This design was run with modified .lib files in place of the original ASAP7 PDK's. Gate delays, capacitances and power were changed (see the excerpt below), so these are not the results of the original ASAP7. The PDK's .lef, .gds and wire RC files are unchanged.

File: config.mk
export PLATFORM = asap7
export DESIGN_NAME = fetch_prefetch_queue
export DESIGN_NICKNAME = d
export VERILOG_FILES = /design/src/rtl/fetch_prefetch_queue.sv
export SDC_FILE = /design/constraint.sdc
export NUM_CORES = 1
export LEC_CHECK = 0
export BC_NLDM_LIB_FILES = /design/modified/asap7sc7p5t_AO_RVT_FF_nldm_211120.lib /design/modified/asap7sc7p5t_INVBUF_RVT_FF_nldm_220122.lib /design/modified/asap7sc7p5t_OA_RVT_FF_nldm_211120.lib /design/modified/asap7sc7p5t_SIMPLE_RVT_FF_nldm_211120.lib /design/modified/asap7sc7p5t_SEQ_RVT_FF_nldm_220123.lib
export BUFFER_PORTS_ARGS = -buffer_cell BUFx4_ASAP7_75t_R
export CORE_AREA = 1 1 27.1 27.3
export CORNER = BC
export CTS_BUF_LIST = BUFx4_ASAP7_75t_R BUFx8_ASAP7_75t_R
export CTS_CLUSTER_SIZE = 30
export DETAILED_ROUTE_END_ITERATION = 6
export DIE_AREA = 0 0 28.1 28.3
export PLACE_DENSITY_LB_ADDON = 0.08
export SLEW_MARGIN = 20
export SYNTH_ARGS = -nofsm -noshare
export SYNTH_HDL_FRONTEND = slang
export SYNTH_SLANG_ARGS = --single-unit
File: constraint.sdc
# times in ps, capacitances in fF
create_clock -name clk -period 291 [get_ports clk]
set_clock_uncertainty 5 [all_clocks]
set_input_delay 14.55 -clock clk [delete_from_list [all_inputs] [get_ports clk]]
set_output_delay 14.55 -clock clk [all_outputs]
set_load 0.5 [all_outputs]
File: src/rtl/fetch_prefetch_queue.sv
// fetch_prefetch_queue: sequential PC generator issuing credit-limited imem requests into a flushable prefetch FIFO.
// A redirect empties the queue; responses for requests still in flight at that point are counted and discarded.
module fetch_prefetch_queue #(
    parameter int ADDR_W = 32,
    parameter int INSTR_W = 32,
    parameter int DEPTH = 4,
    parameter logic [ADDR_W-1:0] RESET_PC = '0
) (
    input  logic                       clk,
    input  logic                       reset,
    input  logic                       redirect_valid,
    input  logic [ADDR_W-1:0]          redirect_pc,
    output logic                       imem_req_valid,
    input  logic                       imem_req_ready,
    output logic [ADDR_W-1:0]          imem_req_addr,
    input  logic                       imem_rsp_valid,
    input  logic [INSTR_W-1:0]         imem_rsp_data,
    output logic                       out_valid,
    input  logic                       out_ready,
    output logic [INSTR_W-1:0]         out_instr,
    output logic [ADDR_W-1:0]          out_pc,
    output logic [$clog2(DEPTH+1)-1:0] occupancy,
    output logic                       misalign_err
);
    localparam int CW = $clog2(DEPTH+1);
    localparam int PW = $clog2(DEPTH);
    localparam logic [CW:0] DEPTH_C = (CW+1)'(DEPTH);

    logic [ADDR_W-1:0]  fetch_pc_q, fetch_pc_d;
    logic [CW-1:0]      outst_q, outst_d, drop_q, drop_d, count_q, count_d;
    logic [PW-1:0]      wr_q, wr_d, rd_q, rd_d, pf_wr_q, pf_wr_d, pf_rd_q, pf_rd_d;
    logic               misalign_q, misalign_d;
    logic [ADDR_W-1:0]  q_pc_q [DEPTH];
    logic [ADDR_W-1:0]  q_pc_d [DEPTH];
    logic [INSTR_W-1:0] q_instr_q [DEPTH];
    logic [INSTR_W-1:0] q_instr_d [DEPTH];
    logic [ADDR_W-1:0]  pf_q [DEPTH];
    logic [ADDR_W-1:0]  pf_d [DEPTH];
    logic               rsp_ok, accept, push, pop;

    always_comb begin
        rsp_ok = imem_rsp_valid && outst_q != '0;
        imem_req_valid = reset && !redirect_valid && ({1'b0, count_q} + {1'b0, outst_q} < DEPTH_C);
        accept = imem_req_valid && imem_req_ready;
        out_valid = count_q != '0 && !redirect_valid;
        pop = out_valid && out_ready;
        push = rsp_ok && drop_q == '0 && !redirect_valid;
        imem_req_addr = fetch_pc_q;
        out_instr = q_instr_q[rd_q];
        out_pc = q_pc_q[rd_q];
        occupancy = count_q;
        misalign_err = misalign_q;
        fetch_pc_d = redirect_valid ? {redirect_pc[ADDR_W-1:2], 2'b00}
                   : accept ? fetch_pc_q + ADDR_W'(4) : fetch_pc_q;
        misalign_d = redirect_valid && |redirect_pc[1:0];
        outst_d = outst_q + CW'(accept) - CW'(rsp_ok);
        // every request still in flight at a redirect belongs to the abandoned path
        drop_d = redirect_valid ? outst_q - CW'(rsp_ok) : drop_q - CW'(rsp_ok && drop_q != '0);
        count_d = redirect_valid ? '0 : count_q + CW'(push) - CW'(pop);
        wr_d = redirect_valid ? '0 : wr_q + PW'(push);
        rd_d = redirect_valid ? '0 : rd_q + PW'(pop);
        pf_wr_d = pf_wr_q + PW'(accept);
        pf_rd_d = pf_rd_q + PW'(rsp_ok);
        q_pc_d = q_pc_q;
        q_instr_d = q_instr_q;
        pf_d = pf_q;
        if (push) begin
            q_pc_d[wr_q] = pf_q[pf_rd_q];
            q_instr_d[wr_q] = imem_rsp_data;
        end
        if (accept) pf_d[pf_wr_q] = fetch_pc_q;
    end

    always_ff @(posedge clk or negedge reset) begin
        if (!reset) begin
            fetch_pc_q <= RESET_PC;
            outst_q <= '0;
            drop_q <= '0;
            count_q <= '0;
            wr_q <= '0;
            rd_q <= '0;
            pf_wr_q <= '0;
            pf_rd_q <= '0;
            misalign_q <= 1'b0;
            q_pc_q <= '{default: '0};
            q_instr_q <= '{default: '0};
            pf_q <= '{default: '0};
        end else begin
            fetch_pc_q <= fetch_pc_d;
            outst_q <= outst_d;
            drop_q <= drop_d;
            count_q <= count_d;
            wr_q <= wr_d;
            rd_q <= rd_d;
            pf_wr_q <= pf_wr_d;
            pf_rd_q <= pf_rd_d;
            misalign_q <= misalign_d;
            q_pc_q <= q_pc_d;
            q_instr_q <= q_instr_d;
            pf_q <= pf_d;
        end
    end
endmodule
File: asap7_excerpts/config.mk
# Excerpt of asap7/config.mk
# A value set with ?= is a default, which the design's own settings replace.
export DONT_USE_CELLS          = *x1p*_ASAP7* *xp*_ASAP7*
export DONT_USE_CELLS          += SDF* ICG*
export IO_PLACER_H             ?= M4
export IO_PLACER_V             ?= M5
export PLACE_DENSITY ?= 0.60
export MIN_ROUTING_LAYER       ?= M2
export MIN_CLK_ROUTING_LAYER   ?= M4
export MAX_ROUTING_LAYER       ?= M7
File: asap7_excerpts/tech.lef
# Excerpt of asap7/lef/asap7_tech_1x_201209.lef
LAYER M1
  TYPE ROUTING ;
  DIRECTION VERTICAL ;
  PITCH 0.036 ;
  WIDTH 0.018 ;
END M1
LAYER M2
  TYPE ROUTING ;
  DIRECTION HORIZONTAL ;
  WIDTH 0.018 ;
  PITCH 0.045 0.036 ;
END M2
LAYER M3
  TYPE ROUTING ;
  DIRECTION VERTICAL ;
  PITCH 0.036 ;
  WIDTH 0.018 ;
END M3
LAYER M4
  TYPE ROUTING ;
  DIRECTION HORIZONTAL ;
  PITCH 0.048 ;
  WIDTH 0.024 ;
END M4
LAYER M5
  TYPE ROUTING ;
  DIRECTION VERTICAL ;
  PITCH 0.048 ;
  WIDTH 0.024 ;
END M5
LAYER M6
  TYPE ROUTING ;
  DIRECTION HORIZONTAL ;
  PITCH 0.064 ;
  WIDTH 0.032 ;
END M6
LAYER M7
  TYPE ROUTING ;
  DIRECTION VERTICAL ;
  PITCH 0.064 ;
  WIDTH 0.032 ;
  TYPE ROUTING ;
  DIRECTION VERTICAL ;
END M7
# Excerpt of asap7/lef/asap7sc7p5t_28_R_1x_220121a.lef
SITE asap7sc7p5t
  CLASS CORE ;
  SIZE 0.054 BY 0.270 ;
END asap7sc7p5t
File: asap7_excerpts/setRC.tcl
# Excerpt of asap7/setRC.tcl
# Resistance in kohm and capacitance in fF, per um of wire. Final timing uses extracted values instead.
set_layer_rc -layer M2 -resistance 4.62311E-02 -capacitance 1.84542E-01
set_layer_rc -layer M3 -resistance 3.63251E-02 -capacitance 1.53955E-01
set_layer_rc -layer M4 -resistance 2.03083E-02 -capacitance 1.89434E-01
set_layer_rc -layer M5 -resistance 1.93005E-02 -capacitance 1.71593E-01
set_layer_rc -layer M6 -resistance 1.18619E-02 -capacitance 1.76146E-01
set_layer_rc -layer M7 -resistance 1.25311E-02 -capacitance 1.47030E-01
set_wire_rc -signal -resistance 3.23151E-02 -capacitance 1.73323E-01
set_wire_rc -clock -resistance 5.13971E-02 -capacitance 1.44549E-01
File: asap7_excerpts/modified/cells.lib
/* modified .lib: these are not the original PDK's values */
/* An excerpt, not the whole library; the values are the modified ones that the flow read. It holds,
   for a selection of cell families, the type with the most instances after synthesis of the first
   run. It also covers part of the worst setup path after layout of the first run. Delay tables are
   given for some arcs of that path, cut to the rows and columns near its slews and loads. Of an
   arc's conditions, only those that set its delay on the path are kept. The other tables are
   samples, cut to their first index points. All files have the units and conditions of the first.
   Everything else is left out. */
/* /design/modified/asap7sc7p5t_AO_RVT_FF_nldm_211120.lib (modified) */
library (asap7sc7p5t_AO_RVT_FF_nldm_211120) {
  delay_model : table_lookup;
  capacitive_load_unit (1,ff);
  leakage_power_unit : "1pW";
  time_unit : "1ps";
  voltage_unit : "1V";
  input_threshold_pct_fall : 50;
  input_threshold_pct_rise : 50;
  nom_voltage : 0.77;
  output_threshold_pct_fall : 50;
  output_threshold_pct_rise : 50;
  slew_lower_threshold_pct_fall : 10;
  slew_lower_threshold_pct_rise : 10;
  slew_upper_threshold_pct_fall : 90;
  slew_upper_threshold_pct_rise : 90;
  lu_table_template (delay_template_7x7_x1) {
    variable_1 : input_net_transition;
    variable_2 : total_output_net_capacitance;
  }
  power_lut_template (power_template_7x7_x1) {
    variable_1 : input_transition_time;
    variable_2 : total_output_net_capacitance;
  }
  cell (AO21x1_ASAP7_75t_R) {
    area : 0.08748;
    leakage_power () {
      value : 68.8927;
    }
    pin (Y) {
      direction : output;
      function : "(A1 * A2) + (B)";
      timing () {
        related_pin : "B";
        timing_sense : positive_unate;
        timing_type : combinational;
        when : "(!A1 * A2)";
        cell_rise (delay_template_7x7_x1) {
          index_1 ("5, 10, 20, 40");
          index_2 ("0.72, 1.44, 2.88");
          values ( \
            "6.51609, 7.86095, 10.3292", \
            "7.45403, 8.78119, 11.2572", \
            "8.79058, 10.1452, 12.6459", \
            "10.5808, 11.9413, 14.4365" \
          );
        }
      }
      internal_power () {
        related_pin : "B";
        when : "(!A1 * !A2)";
        rise_power (power_template_7x7_x1) {
          index_1 ("5, 10");
          index_2 ("0.72, 1.44, 2.88");
          values ( \
            "0.215494, 0.225632, 0.234424", \
            "0.205147, 0.213489, 0.222589" \
          );
        }
      }
    }
    pin (A1) {
      direction : input;
      capacitance : 0.657208;
    }
    pin (A2) {
      direction : input;
      capacitance : 0.672223;
    }
    pin (B) {
      direction : input;
      capacitance : 0.672531;
    }
  }
}
/* /design/modified/asap7sc7p5t_INVBUF_RVT_FF_nldm_220122.lib (modified) */
library (asap7sc7p5t_INVBUF_RVT_FF_nldm_211120) {
  lu_table_template (delay_template_7x7_x1) {
    variable_1 : input_net_transition;
    variable_2 : total_output_net_capacitance;
  }
  cell (BUFx2_ASAP7_75t_R) {
    area : 0.0729;
    leakage_power () {
      value : 69.5829;
    }
    pin (Y) {
      direction : output;
      function : "A";
    }
    pin (A) {
      direction : input;
      capacitance : 0.750155;
    }
  }
  cell (BUFx4_ASAP7_75t_R) {
    area : 0.10206;
    pin (Y) {
      direction : output;
      function : "A";
      timing () {
        related_pin : "A";
        timing_sense : positive_unate;
        timing_type : combinational;
        cell_rise (delay_template_7x7_x1) {
          index_1 ("5, 10");
          index_2 ("2.88, 5.76, 11.52");
          values ( \
            "13.8152, 15.869, 19.3325", \
            "15.0095, 17.1126, 20.6074" \
          );
        }
      }
    }
    pin (A) {
      direction : input;
      capacitance : 0.756556;
    }
  }
  cell (BUFx6f_ASAP7_75t_R) {
    area : 0.1458;
    pin (Y) {
      direction : output;
      function : "A";
      timing () {
        related_pin : "A";
        timing_sense : positive_unate;
        timing_type : combinational;
        cell_fall (delay_template_7x7_x1) {
          index_1 ("10, 20, 40");
          index_2 ("23.04, 46.08, 92.16");
          values ( \
            "17.3998, 24.5176, 38.5538", \
            "19.7462, 26.8829, 40.9206", \
            "23.3926, 30.5542, 44.5899" \
          );
        }
      }
    }
    pin (A) {
      direction : input;
      capacitance : 1.73311;
    }
  }
  cell (INVx1_ASAP7_75t_R) {
    area : 0.04374;
    leakage_power () {
      value : 14.6773;
    }
    pin (Y) {
      direction : output;
      function : "!A";
      timing () {
        related_pin : "A";
        timing_sense : negative_unate;
        timing_type : combinational;
        cell_rise (delay_template_7x7_x1) {
          index_1 ("5, 10, 20");
          index_2 ("0.72, 1.44, 2.88");
          values ( \
            "5.61139, 7.74504, 11.9231", \
            "7.20825, 9.56193, 13.7211", \
            "9.46811, 12.5945, 17.521" \
          );
        }
      }
    }
    pin (A) {
      direction : input;
      capacitance : 0.752088;
    }
  }
}
/* /design/modified/asap7sc7p5t_OA_RVT_FF_nldm_211120.lib (modified) */
library (asap7sc7p5t_OA_RVT_FF_nldm_211120) {
  lu_table_template (delay_template_7x7_x1) {
    variable_1 : input_net_transition;
    variable_2 : total_output_net_capacitance;
  }
  power_lut_template (power_template_7x7_x1) {
    variable_1 : input_transition_time;
    variable_2 : total_output_net_capacitance;
  }
  cell (OA211x2_ASAP7_75t_R) {
    area : 0.11664;
    pin (Y) {
      direction : output;
      function : "(A1 * B * C) + (A2 * B * C)";
      timing () {
        related_pin : "B";
        timing_sense : positive_unate;
        timing_type : combinational;
        when : "(A1 * !A2 * C)";
        cell_rise (delay_template_7x7_x1) {
          index_1 ("10, 20, 40, 80");
          index_2 ("1.44, 2.88");
          values ( \
            "18.4841, 21.0122", \
            "20.363, 22.8915", \
            "23.3028, 25.8529", \
            "27.4323, 30.0675" \
          );
        }
      }
    }
    pin (A1) {
      direction : input;
      capacitance : 0.763044;
    }
    pin (A2) {
      direction : input;
      capacitance : 0.804291;
    }
    pin (B) {
      direction : input;
      capacitance : 0.616194;
    }
    pin (C) {
      direction : input;
      capacitance : 0.630638;
    }
  }
  cell (OA21x2_ASAP7_75t_R) {
    area : 0.10206;
    leakage_power () {
      value : 104.186;
    }
    pin (Y) {
      direction : output;
      function : "(A1 * B) + (A2 * B)";
      internal_power () {
        related_pin : "B";
        when : "(!A1 * A2)";
        rise_power (power_template_7x7_x1) {
          index_1 ("5, 10");
          index_2 ("1.44, 2.88, 5.76");
          values ( \
            "0.422301, 0.441844, 0.463622", \
            "0.410826, 0.429072, 0.452007" \
          );
        }
      }
    }
    pin (A1) {
      direction : input;
      capacitance : 0.871883;
    }
    pin (A2) {
      direction : input;
      capacitance : 0.914371;
    }
    pin (B) {
      direction : input;
      capacitance : 0.897213;
    }
  }
}
/* /design/modified/asap7sc7p5t_SIMPLE_RVT_FF_nldm_211120.lib (modified) */
library (asap7sc7p5t_SIMPLE_RVT_FF_nldm_250407) {
  lu_table_template (delay_template_7x7) {
    variable_1 : input_net_transition;
    variable_2 : total_output_net_capacitance;
  }
  cell (AND2x2_ASAP7_75t_R) {
    area : 0.08748;
    cell_leakage_power : 65.8004;
    leakage_power () {
      value : 65.8004;
    }
    pin (Y) {
      direction : output;
      function : "(A * B)";
      timing () {
        related_pin : "A";
        timing_sense : positive_unate;
        timing_type : combinational;
        cell_rise (delay_template_7x7) {
          index_1 ("5, 10, 20");
          index_2 ("1.44, 2.88, 5.76");
          values ( \
            "15.0996, 17.6851, 22.1451", \
            "16.1074, 18.6905, 23.1446", \
            "17.9061, 20.5029, 24.9702" \
          );
        }
      }
    }
    pin (A) {
      direction : input;
      capacitance : 0.780427;
    }
    pin (B) {
      direction : input;
      capacitance : 0.796275;
    }
  }
  cell (MAJx2_ASAP7_75t_R) {
    area : 0.13122;
    cell_leakage_power : 99.2873;
    leakage_power () {
      value : 99.2873;
    }
    pin (Y) {
      direction : output;
      function : "(A * B) + (A * C) + (B * C)";
      timing () {
        related_pin : "A";
        timing_sense : positive_unate;
        timing_type : combinational;
        cell_rise (delay_template_7x7) {
          index_1 ("5, 10");
          index_2 ("1.44, 2.88");
          values ( \
            "19.9275, 23.0106", \
            "21.6594, 24.7377" \
          );
        }
      }
    }
    pin (A) {
      direction : input;
      capacitance : 0.798708;
    }
    pin (B) {
      direction : input;
      capacitance : 1.51335;
    }
    pin (C) {
      direction : input;
      capacitance : 1.30324;
    }
  }
  cell (NAND2x1_ASAP7_75t_R) {
    area : 0.08748;
    cell_leakage_power : 66.4507;
    leakage_power () {
      value : 66.4507;
    }
    pin (Y) {
      direction : output;
      function : "(!A) + (!B)";
      timing () {
        related_pin : "B";
        timing_sense : negative_unate;
        timing_type : combinational;
        cell_rise (delay_template_7x7) {
          index_1 ("80, 160, 320");
          index_2 ("0.72, 1.44");
          values ( \
            "20.622, 26.0682", \
            "29.2136, 36.2205", \
            "43.1114, 52.3851" \
          );
        }
      }
    }
    pin (A) {
      direction : input;
      capacitance : 1.21925;
    }
    pin (B) {
      direction : input;
      capacitance : 1.22102;
    }
  }
  cell (NOR2x1_ASAP7_75t_R) {
    area : 0.08748;
    cell_leakage_power : 27.9825;
    leakage_power () {
      value : 27.9825;
    }
    pin (Y) {
      direction : output;
      function : "(!A * !B)";
      timing () {
        related_pin : "A";
        timing_sense : negative_unate;
        timing_type : combinational;
        cell_rise (delay_template_7x7) {
          index_1 ("5, 10");
          index_2 ("0.72, 1.44, 2.88");
          values ( \
            "6.72714, 8.60009, 12.2633", \
            "7.93548, 9.86821, 13.5498" \
          );
        }
      }
    }
    pin (A) {
      direction : input;
      capacitance : 1.29643;
    }
    pin (B) {
      direction : input;
      capacitance : 1.31399;
    }
  }
  cell (OR2x2_ASAP7_75t_R) {
    area : 0.08748;
    cell_leakage_power : 76.8953;
    leakage_power () {
      value : 76.8953;
    }
    pin (Y) {
      direction : output;
      function : "(A) + (B)";
      timing () {
        related_pin : "A";
        timing_sense : positive_unate;
        timing_type : combinational;
        cell_rise (delay_template_7x7) {
          index_1 ("5, 10, 20");
          index_2 ("1.44, 2.88");
          values ( \
            "16.7119, 19.4676", \
            "18.5379, 21.2865", \
            "21.9795, 24.7279" \
          );
        }
      }
    }
    pin (A) {
      direction : input;
      capacitance : 0.631531;
    }
    pin (B) {
      direction : input;
      capacitance : 0.629246;
    }
  }
  cell (TIEHIx1_ASAP7_75t_R) {
    area : 0.04374;
    cell_leakage_power : 0.432423;
    leakage_power () {
      value : 0.432423;
    }
    pin (H) {
      direction : output;
      function : "1";
    }
  }
  cell (XNOR2x2_ASAP7_75t_R) {
    area : 0.16038;
    cell_leakage_power : 69.4643;
    leakage_power () {
      value : 69.4643;
    }
    pin (Y) {
      direction : output;
      function : "(A * B) + (!A * !B)";
      timing () {
        related_pin : "A";
        timing_sense : non_unate;
        timing_type : combinational;
        cell_rise (delay_template_7x7) {
          index_1 ("5, 10, 20");
          index_2 ("1.44, 2.88");
          values ( \
            "14.1, 15.6418", \
            "14.8857, 16.4312", \
            "16.2608, 17.8043" \
          );
        }
      }
    }
    pin (A) {
      direction : input;
      capacitance : 1.28787;
    }
    pin (B) {
      direction : input;
      capacitance : 1.20706;
    }
  }
}
/* /design/modified/asap7sc7p5t_SEQ_RVT_FF_nldm_220123.lib (modified) */
library (asap7sc7p5t_SEQ_RVT_FF_nldm_220123) {
  lu_table_template (delay_template_7x7) {
    variable_1 : input_net_transition;
    variable_2 : total_output_net_capacitance;
  }
  power_lut_template (passive_power_template_7x1) {
    variable_1 : input_transition_time;
  }
  cell (DFFASRHQNx1_ASAP7_75t_R) {
    area : 0.37908;
    leakage_power () {
      value : 106.776;
    }
    pin (QN) {
      direction : output;
      function : "IQN";
      timing () {
        related_pin : "CLK";
        timing_sense : non_unate;
        timing_type : rising_edge;
        cell_fall (delay_template_7x7) {
          index_1 ("10, 20");
          index_2 ("5.76, 11.52");
          values ( \
            "49.8154, 63.1757", \
            "52.2278, 65.5858" \
          );
        }
      }
    }
    pin (CLK) {
      direction : input;
      capacitance : 0.689318;
      internal_power () {
        when : "(!D * !RESETN * !SETN * !QN)";
        rise_power (passive_power_template_7x1) {
          index_1 ("5, 10");
          values ( \
            "0.55527, 0.547236" \
          );
        }
      }
    }
    pin (D) {
      direction : input;
      capacitance : 0.854098;
    }
    pin (RESETN) {
      direction : input;
      capacitance : 1.09999;
    }
    pin (SETN) {
      direction : input;
      capacitance : 1.59531;
    }
    ff (IQN,IQNN) {
      clear : "!SETN";
      clocked_on : "CLK";
      next_state : "!D";
      preset : "!RESETN";
    }
  }
}
# results with the modified .lib
### Word-level counts from Yosys, hierarchy flattened

Index checks and enable logic that the tools add are counted.

| cells by class | value |
|---|---|
| magnitude comparators | 7 |
| add/sub/neg operators | 12 |
| bitwise logic cells | 4 |
| muxes and demuxes | 22 |
| reductions and logical operators | 19 |

Operator list:

| cell | number |
|---|---|
| bitwise mux 128 bit | 3 |
| 2-to-1 mux 32 bit | 10 |
| binary-select mux 32 bit (select 2 bit) | 3 |
| demux 32 bit (select 2 bit) | 2 |
| adder 32 x 3 -> 32 bit, second input constant | 1 |
| greater-or-equal comparator 3 bit, second input constant | 4 |
| logical AND 1 bit | 12 |
| NOT 2 -> 3 bit | 4 |
| subtractor 3 x 1 -> 3 bit | 4 |
| nonzero test 3 bit | 3 |
| adder 2 x 1 -> 2 bit | 4 |
| adder 3 x 1 -> 3 bit | 2 |
| less-than comparator 3 x 1 -> 1 bit, second input constant | 2 |
| 2-to-1 mux 3 bit | 2 |
| adder 3 x 3 -> 4 bit | 1 |
| less-than comparator 4 x 3 -> 1 bit, second input constant | 1 |
| 2-to-1 mux 2 bit | 2 |
| zero test 3 bit | 1 |
| nonzero test 2 bit | 1 |
| OR reduction 2 bit | 1 |
| zero test 1 bit | 1 |

| word-level totals | value |
|---|---|
| output and inout port bits | 102 |
| input bits | 70 |
| register bits after elaboration | 434 |
| word-level logic and storage cells | 85 |

### Logic depth before layout (Yosys ltp)

Gate-level depths: netlist of the first run.

| logic depth | value |
|---|---|
| depth after elaboration | 7 |
| gate-level depth with buffers | 10 |
| depth with buffers taken out | 8 |

### Worst setup path before layout of the first run

OpenSTA, ideal clock, no wires.

| timing | value |
|---|---|
| path kind | flip-flop to flip-flop |
| start | reg fetch_pc_q[3], in the netlist imem_req_addr[3] |
| end | reg fetch_pc_q[20], in the netlist imem_req_addr[20] |
| setup time | 4.8 ps |
| required time | 281.2 ps |
| stages on the path, launching flop included | 9 |
| period minus slack after synthesis | 247.8 ps |
| setup slack | 43.2 ps |
| buffers on the path | 3 |
| data arrival time | 238.0 ps |
| cell sequence | DFFASRHQNx1 > OR5x1 > BUFx3 > OR4x1 > BUFx3 > OR2x2 > BUFx6f > OR4x1 > OA221x2 |

| between the ends | value |
|---|---|
| cells in the longest elaborated chain, start to end | 3 |

RTL lines:

| what | RTL line | source |
|---|---|---|
| start, declared | 29 | `logic [ADDR_W-1:0] fetch_pc_q, fetch_pc_d;` |
| start signal, assigned | 89 | `fetch_pc_q <= fetch_pc_d;` |
| adder 32 x 3 -> 32 bit | 54 | `: accept ? fetch_pc_q + ADDR_W'(4) : fetch_pc_q;` |
| 2-to-1 mux 32 bit | 54 |  |
| 2-to-1 mux 32 bit | 53 | `fetch_pc_d = redirect_valid ? {redirect_pc[ADDR_W-1:2], 2'b00}` |

No other way between the ends. The select of a mux whose other input is x is not followed.
A chain may end at the register's enable or synchronous reset.

### Worst setup path in the final report of the first run

| timing | value |
|---|---|
| start | reg rd_q[1] |
| end | out out_instr[26] |

| between the ends | value |
|---|---|
| cells in the longest elaborated chain, start to end | 4 |

RTL lines:

| what | RTL line | source |
|---|---|---|
| start, declared | 31 | `logic [PW-1:0] wr_q, wr_d, rd_q, rd_d, pf_wr_q, pf_wr_d, pf_rd_q, pf_rd_d;` |
| start signal, assigned | 94 | `rd_q <= rd_d;` |
| NOT 2 -> 3 bit (not written as such) | 49 | `out_instr = q_instr_q[rd_q];` |
| binary-select mux 32 bit (select 2 bit) | 49 |  |
| 2-to-1 mux 32 bit (not written as such) (2 in series) | 49 |  |
| end, declared | 20 | `output logic [INSTR_W-1:0] out_instr,` |

No other way between the ends. The select of a mux whose other input is x is not followed.

### The excerpt's cells in the synthesized netlist of the first run

Instances and area:

| library cell | number | total area (µm²) |
|---|---|---|
| DFFASRHQNx1 | 416 | 157.697 |
| AO21x1 | 317 | 27.731 |
| NAND2x1 | 251 | 21.957 |
| OA21x2 | 248 | 25.311 |
| INVx1 | 244 | 10.673 |
| BUFx2 | 157 | 11.445 |
| NOR2x1 | 136 | 11.897 |
| AND2x2 | 110 | 9.623 |
| OR2x2 | 99 | 8.661 |
| OA211x2 | 95 | 11.081 |
| XNOR2x2 | 16 | 2.566 |
| MAJx2 | 3 | 0.394 |
| BUFx6f | 2 | 0.292 |
| TIEHIx1 | 1 | 0.044 |
| other types (21) | 141 | 15.980 |
| all cells | 2236 | 315.351 |

### Slew, load and delay along the final worst setup path of the first run

Extracted parasitics: loads include the wires, and delays are computed at the effective capacitance, not at the whole load.

| start of the path | value |
|---|---|
| path kind | flip-flop to output port |
| clock arrival at the launching flip-flop | 53.6 ps |

Arcs:

| library cell | timing arc | edges | input wire delay (ps) | input transition (ps) | fanout | load capacitance (fF) | cell delay (ps) | arrival at the output (ps) |
|---|---|---|---|---|---|---|---|---|
| DFFASRHQNx1 | CLK to QN | rise to fall | 0.0 | 12.6 | 4 | 5.97 | 50.7 | 104.3 |
| BUFx6f | A to Y | fall to fall | 0.9 | 36.9 | 80 | 91.16 | 22.2 | 127.4 |
| NAND2x1 | B to Y | fall to rise | 60.2 | 191.6 | 1 | 0.70 | 31.8 | 219.3 |
| OA211x2 | B to Y | rise to rise | 0.1 | 34.7 | 1 | 0.88 | 21.5 | 240.9 |
| AO21x1 | B to Y | rise to rise | 0.1 | 11.4 | 1 | 1.19 | 8.5 | 249.4 |
| BUFx4 | A to Y | rise to rise | 0.1 | 7.8 | 1 | 0.72 | 12.9 | 262.5 |

| end of the path | value |
|---|---|
| data arrival time | 262.6 ps |
| required time | 271.5 ps |
| setup slack | 8.9 ps |

# results with the modified .lib
==> flow_metrics.py, run 1 <==
metrics = {
    "outcome": {
        "status": "completed",
    },
    "worst_setup_path": {
        "critPathLaunch": "rd_q[1]$_DFF_PN0_",
        "cp_max_fo": 80,
        "cp_num_cells": 5,
        "rrSetupSlack_ps": 24,
        "critical_path.endpoint": "out_instr[26]",
        "r2r_end": "pf_q[41]$_DFFE_PN0P_",
        "crit_path_top_delay_cell": "DFFASRHQNx1",
        "path_cells": "BUFx6f, NAND2x1, OA211x2, AO21x1, BUFx4",
        "critical_path_class": "flip-flop to primary output",
        "required_ps": 271,
        "slowest_delay_ps": 51,
        "cp.arrival_ps": 263,
        "reg2regPathDepth": 6,
        "cp_top_family": "flip-flops",
        "critPathLaunchType": "flip-flop",
        "r2r_start": "occupancy[1]$_DFF_PN0_",
        "endpoint_kind": "primary output",
        "cp.buffers_inverters": 2,
    },
    "logic_synthesis": {
        "synth_warnings": 1,
        "synth_common_cells": "DFFASRHQNx1 (416), AO21x1 (317), NAND2x1 (251), OA21x2 (248), INVx1 (244)",
        "ys_ff_latch": 416,
        "netlist.area_leader.share": 0.5001,
        "synth.area.top_cells": "DFFASRHQNx1 (50%), AO21x1 (8.8%), OA21x2 (8.0%), NAND2x1 (7.0%), NOR2x1 (3.8%)",
        "syn-cell-area_um2": 315.4,
        "synthFlopType": "DFFASRHQNx1",
        "synthArstFlopShare": 1.000,
        "ys_types": 35,
        "netlist_instances": 2236,
        "avgSynthCellArea_um2": 0.1410,
        "yosysMostFrequentCell": "DFFASRHQNx1",
        "ys_seq_area_frac": 0.5001,
        "synth_largest_area_cell": "DFFASRHQNx1",
    },
    "global_routing": {
        "grt_use_total": 0.1077,
        "grt_start_max_net_pins": 103,
        "grt_pass1_wl_um": 11250,
        "grt_pass1_vias": 21071,
        "grt-ovfl-total": 0,
    },
    "flow_run": {
        "cap_violations": 0,
    },
    "die": {
        "start_util": 0.4626,
        "rows": 97,
        "coreArea_um2": 681.7,
        "die_h_um": 28.30,
        "dieArea_um2": 795.2,
        "die_w_um": 28.10,
        "io_pins": 172,
    },
    "placed_design": {
        "hpwl_um": 4498,
        "place_congestion": 0.5403,
        "dpl_cell_area_um2": 354.1,
        "portBuffers": 167,
    },
    "sta": {
        "setup_viol_count_final": 0,
        "drv_slew": 0,
        "hold_slack_ps": 4.684,
        "rsz0062_at_grt": "false",
        "worst_slew_margin_rel": 0.1765,
        "finalCriticalPeriod_ps": 282.1,
        "timing.setup.tns_ps": 0,
        "tightest_slew_ps": 263.5,
        "post-route-period-util": 0.9695,
        "hold_viol": 0,
        "maxClockFrequency_mhz": 3545,
    },
    "drt": {
        "antenna_left": 0,
        "drtIter0Drc": 610,
        "routed_via_density": 6.911,
        "drt_pass1_iterations": 4,
        "drt_wl_total_um": 7094,
        "wl_per_cell_um": 2.123,
        "drc": 0,
        "num_vias": 23098,
    },
    "final_layout": {
        "final_nets": 3140,
        "drive_gt1_frac": 0.3785,
        "fin_area_um2": 385.6,
        "n_antenna_cell": 0,
        "area_growth_pct": 22.28,
    },
    "cts": {
        "htreeDepth": 2,
        "cts-root-buf": "BUFx8",
        "clockBufferDepth": 3,
        "clock-sinks": 416,
        "cts_setup_buffers": 0,
        "path_clk_slew_ps": 13,
        "clkLatencyLatePin_ps": 54,
        "cts_hold_buf": 287,
        "cts_made_buffers": 46,
        "cts_tree": "done",
        "postCtsResizedCells": 0,
    },
    "pwr": {
        "irDropWorstVdd_v": 0.01021,
        "p_per_area_mw_per_mm2": 32840,
        "cellLeakagePower_nw": 152.3,
    },
    "hold_path": {
        "hold_path_class": "input pin to flip-flop",
    },
}
worst min-delay path, stage by stage:
cell	delay, ps
BUFx2	8
BUFx2	10
BUFx4	13
BUFx2	12
OA21x2	15
sequential cells by signal (all words and copies together) (netlist names), 3 cells and up:
signal and cells:
outst_q 3, q_instr_q 128, pf_q 120, drop_q 3, occupancy 3, imem_req_addr 30, q_pc_q 120
layout make-up:
cell class                 instances  area [µm²]
tap                              243       7.086
sequential                       416       157.7
tie                              420       18.37
multi-input combinational       1413       135.6
clock buffer                      49       8.573
timing repair buffer             527       46.04
inverter                         244       10.69
fill                            3750       296.1
clock inverter                    30       1.531
power by group:
group | internal, mW | switching (mW)
Combinational | 3.49 | 1.94
Sequential | 4.81 | 0.484
Clock | 0.969 | 0.962
Total | 9.27 | 3.39
layout by cell type (no fill, tap or decap), types with 22 or more instances in the layout:
| master | netlist | routed |
|---|---|---|
| OR3x1 | 28 | 24 |
| BUFx4 | 0 | 166 |
| BUFx6f | 2 | 22 |
| OR2x2 | 99 | 99 |
| TIEHIx1 | 1 | 416 |
| AOI21x1 | 31 | 31 |
| BUFx3 | 2 | 49 |
| OA211x2 | 95 | 95 |
| BUFx8 | 0 | 50 |
| DFFASRHQNx1 | 416 | 416 |
| OA21x2 | 248 | 248 |
| AO21x1 | 317 | 317 |
| NAND2x1 | 251 | 251 |
| INVx1 | 244 | 261 |
| BUFx2 | 157 | 288 |
| NOR2x1 | 136 | 136 |
| AND2x2 | 110 | 110 |
logic make-up after synthesis:
family	share of synthesized area
AND/OR/NAND/NOR	0.1895
AO/OA/AOI/OAI	0.2274
flip-flops	0.5001
other	0.0002774
buffers and inverters	0.07162
XOR/XNOR	0.008646
adder cells (fa/ha/maj)	0.002543
per-stage QoR:
stage | worst slack (ps) | cells | total power [mW] | util
finish | 8.887 | 3342 | 12.66 | 0.5657
floorplan | 43.24 | 2654 | 9.538 | -
global placement | 39.86 | 2974 | 10.58 | 0.5194
global route | 15.39 | 3342 | 12.97 | 0.5657
detailed placement | 35.83 | 2974 | 10.61 | 0.5194
CTS | 32.38 | 3340 | 12.69 | 0.5649
worst min-delay path by stage:
stage | start | end | slack, ps | cells after the start
finish | imem_rsp_data[20] | q_instr_q[52]$_DFFE_PN0P_ | 5 | 5
global placement | reset | q_instr_q[102]$_DFFE_PN0P_ | 16 | 1
CTS | imem_rsp_data[28] | q_instr_q[60]$_DFFE_PN0P_ | 0.03 | 5
detailed placement | reset | q_instr_q[102]$_DFFE_PN0P_ | 15 | 1
floorplan | reset | drop_q[0]$_DFF_PN0_ | -5 | 0
global route | redirect_pc[15] | imem_req_addr[15]$_DFFE_PN0P_ | 1 | 6
metal layers:
metal  vias to the layer above  global-route usage  wire [µm]
M4                         155             0.01976        566
M7                           -                   0          0
M3                        1137              0.2274       3580
M6                           0                   0          0
M2                       13260              0.2612       2797
M1                        8546                   -          -
M5                           0             0.01732        148
(Power assumes the default switching activity.)
==> run 2: changes to the inputs <==
- ABC_AREA: default -> 1
- CORE_AREA: 1 1 27.1 27.3 -> 1 1 27 27.2
- DIE_AREA: 0 0 28.1 28.3 -> 0 0 28 28.2
# results with the modified .lib
==> run 2 against run 1 <==
The flow now finishes with violations (negative setup slack). Via count increased by 0.11%. Total power increased by 2.9%. Critical path depth unchanged. Core utilization increased by 0.19 points. Global-route usage increased by 0.37 points. Synthesized cell count increased by 0.27%. Non-clock buffer count unchanged. Largest cell class unchanged.
==> flow_metrics.py, run 2 <==
metrics = {
    "outcome": {
        "status": "complete, but fails checks",
        "violations": "negative setup slack",
    },
    "sta": {
        "drv_slew": 0,
        "fin_ws_ps": -4.585,
        "maxClockFrequency_mhz": 3383,
        "worst_slew_margin_rel": 0.05870,
        "post-route-period-util": 1.016,
        "tightest_slew_ps": 301.2,
        "finalCriticalPeriod_ps": 295.6,
        "hold_slack_ps": 3.819,
        "rsz0062_at_grt": "false",
        "hold_viol": 0,
        "setup_viol_count_final": 11,
    },
    "worst_setup_path": {
        "critPathLaunchType": "flip-flop",
        "crit_path_top_delay_cell": "DFFASRHQNx1",
        "cp.arrival_ps": 276,
        "cp_max_fo": 99,
        "slowest_delay_ps": 45,
        "critical_path_class": "flip-flop to primary output",
        "critPathLaunch": "rd_q[0]$_DFF_PN0_",
        "required_ps": 271,
        "cp_common_cell": "AO21x1",
        "path_cells": "BUFx6f, AO21x1, AO21x1, NAND2x1, BUFx4",
        "endpoint_kind": "primary output",
        "r2r_start": "outst_q[2]$_DFF_PN0_",
    },
    "cts": {
        "clkLatencyLatePin_ps": 55,
        "path_clk_slew_ps": 12,
        "clockBufferDepth": 3,
        "cts_setup_buffers": 0,
        "clock-sinks": 416,
        "cts_made_buffers": 47,
        "htreeDepth": 2,
        "cts_tree": "done",
        "cts-root-buf": "BUFx8",
        "cts_hold_buf": 304,
        "postCtsResizedCells": 0,
    },
    "logic_synthesis": {
        "synth_warnings": 1,
        "synthFlopType": "DFFASRHQNx1",
        "ys_types": 37,
        "netlist_instances": 2242,
        "synth_largest_area_cell": "DFFASRHQNx1",
        "syn-cell-area_um2": 314.5,
        "yosysMostFrequentCell": "AO21x1",
        "ys_ff_latch": 416,
        "ys_seq_area_frac": 0.5015,
        "netlist.area_leader.share": 0.5015,
        "synth_common_cells": "AO21x1 (748), DFFASRHQNx1 (416), INVx1 (240), NOR2x1 (157), OA21x2 (154)",
        "synth.area.top_cells": "DFFASRHQNx1 (50%), AO21x1 (21%), OA21x2 (5.0%), NOR2x1 (4.4%), NAND2x1 (3.6%)",
        "avgSynthCellArea_um2": 0.1403,
        "synthArstFlopShare": 1.000,
    },
    "hold_path": {
        "hold_path_class": "input pin to asynchronous set/reset pin",
    },
    "drt": {
        "drtIter0Drc": 465,
        "antenna_left": 0,
        "drc": 0,
        "drt_pass1_iterations": 4,
        "wl_per_cell_um": 2.208,
        "num_vias": 23123,
        "routed_via_density": 6.925,
        "drt_wl_total_um": 7373,
    },
    "placed_design": {
        "placed_cells": 2949,
        "dp_slack_ps": 29.76,
        "place_congestion": 0.5319,
        "portBuffers": 167,
        "hpwl_um": 4425,
    },
    "final_layout": {
        "final_cell_mix": "AO21x1 (748), DFFASRHQNx1 (416), TIEHIx1 (416)",
        "top_regs": "q_instr_q: 128 flops, pf_q: 120 flops, q_pc_q: 120 flops",
        "largest_reg_flops": 128,
        "drive_gt1_frac": 0.2708,
        "layout_commonest_cell": "AO21x1",
        "layout.cells.non_filler": 3339,
        "fin_util": 0.5676,
        "regMostFlops": "q_instr_q",
        "area_growth_pct": 21.51,
        "n_antenna_cell": 0,
        "final_nets": 3133,
    },
    "pwr": {
        "clockPowerShare": 0.150,
        "irDropWorstVdd_v": 0.01192,
        "p_switching_mw": 3.595,
        "cellLeakagePower_nw": 140.8,
        "finalPower_mw": 13.03,
        "internal_power_mw": 9.432,
        "p_per_area_mw_per_mm2": 34090,
        "netSwitchingFraction": 0.2759,
        "pwr-share-comb": 0.443,
        "seqPwrFrac": 0.407,
    },
    "global_routing": {
        "grt-ovfl-total": 0,
        "grt_pass1_wl_um": 11570,
        "m3_usage": 0.2355,
        "use_m2": 0.2689,
        "grt_use_total": 0.1114,
        "m4_usage": 0.02477,
        "busiest_layer": "M2",
        "grt_start_max_net_pins": 106,
        "grt_pass1_vias": 21604,
    },
    "die": {
        "coreArea_um2": 673.2,
        "start_util": 0.4671,
        "rows": 96,
        "dieArea_um2": 789.6,
        "die_w_um": 28,
        "die_h_um": 28.20,
        "io_pins": 172,
    },
    "flow_run": {
        "cap_violations": 0,
    },
}
-- run 2: changes by cell type after synthesis, sizes merged, moves of 16 or more --
cell   before  now
AO21      317  748
NAND2     251  132
OR2        99    4
OA21      248  154
OA211      95    2
AND2      110   48
AOI21      31   69
OR3        28    1
NOR2      136  159
XOR2        1   22
AO22        2   20
XNOR2      16    0
-- run 2: stage by stage --
step / area (µm²) / TNS, ps
finish: 382.1 / -28.37
global route: 382.1 / 0
CTS: 382.1 / 0
detailed placement: 349.5 / 0
global placement: 349.5 / 0
floorplan: 332.7 / 0
-- run 2: power by group through the flow --
stage | Clock [mW] | Sequential, mW | Combinational (mW)
after floorplan | 0 | 5.31 | 4.71
after global placement | 0 | 5.36 | 5.57
after detailed placement | 0 | 5.37 | 5.59
after CTS | 1.98 | 5.30 | 5.78
after global routing | 2.05 | 5.33 | 5.97
final | 1.96 | 5.30 | 5.77
-- run 2: metal layers --
metal  share of wire  wire (µm)
M2              0.38       2825
M7                 0          0
M3              0.50       3718
M6                 0          0
M5             0.018        131
M4             0.095        697
-- run 2: path summary, 6_finish.rpt --
kind / cells past startpoint / endpoint / slack, ps
setup / recovery: 5 / out_pc[10] / -5
hold / removal: 5 / q_instr_q[86]$_DFFE_PN0P_ / 4
setup reg to reg: 8 / q_instr_q[68]$_DFFE_PN0P_ / 20
hold reg to reg: 2 / drop_q[1]$_DFF_PN0_ / 35
max in group asynchronous: 6 / pf_wr_q[0]$_DFF_PN0_ / 152
min in group clk: 7 / imem_req_addr[3]$_DFFE_PN0P_ / 5
-- run 2: cell type report --
type / count / area, µm²
well taps: 241 / 7.028
repair buffers: 527 / 45.52
clock inverters: 37 / 1.895
fillers: 3621 / 291.1
inverters: 245 / 10.86
flip-flops and latches: 416 / 157.7
multi-input cells: 1404 / 132.2
tie cells: 420 / 18.37
clock buffers: 49 / 8.573
-- run 2: cell families (layout without fill, tap and decap cells) --
group,Yosys count,count (layout),share of synthesized area
other,2,420,0.0002782
AO/OA/AOI/OAI,1010,1010,0.3004
flip-flops,416,416,0.5015
XOR/XNOR,22,22,0.01122
buffers and inverters,420,858,0.07942
AND/OR/NAND/NOR,370,370,0.1059
adder cells (fa/ha/maj),2,2,0.001298
-- run 2: worst max-delay path: cells and delay by family (launching register included) --
| family | cells | cell delay, ps |
|---|---|---|
| simple gates | 1 | 12 |
| compound gates | 2 | 38 |
| buf+inv | 2 | 33 |
| flops | 1 | 45 |
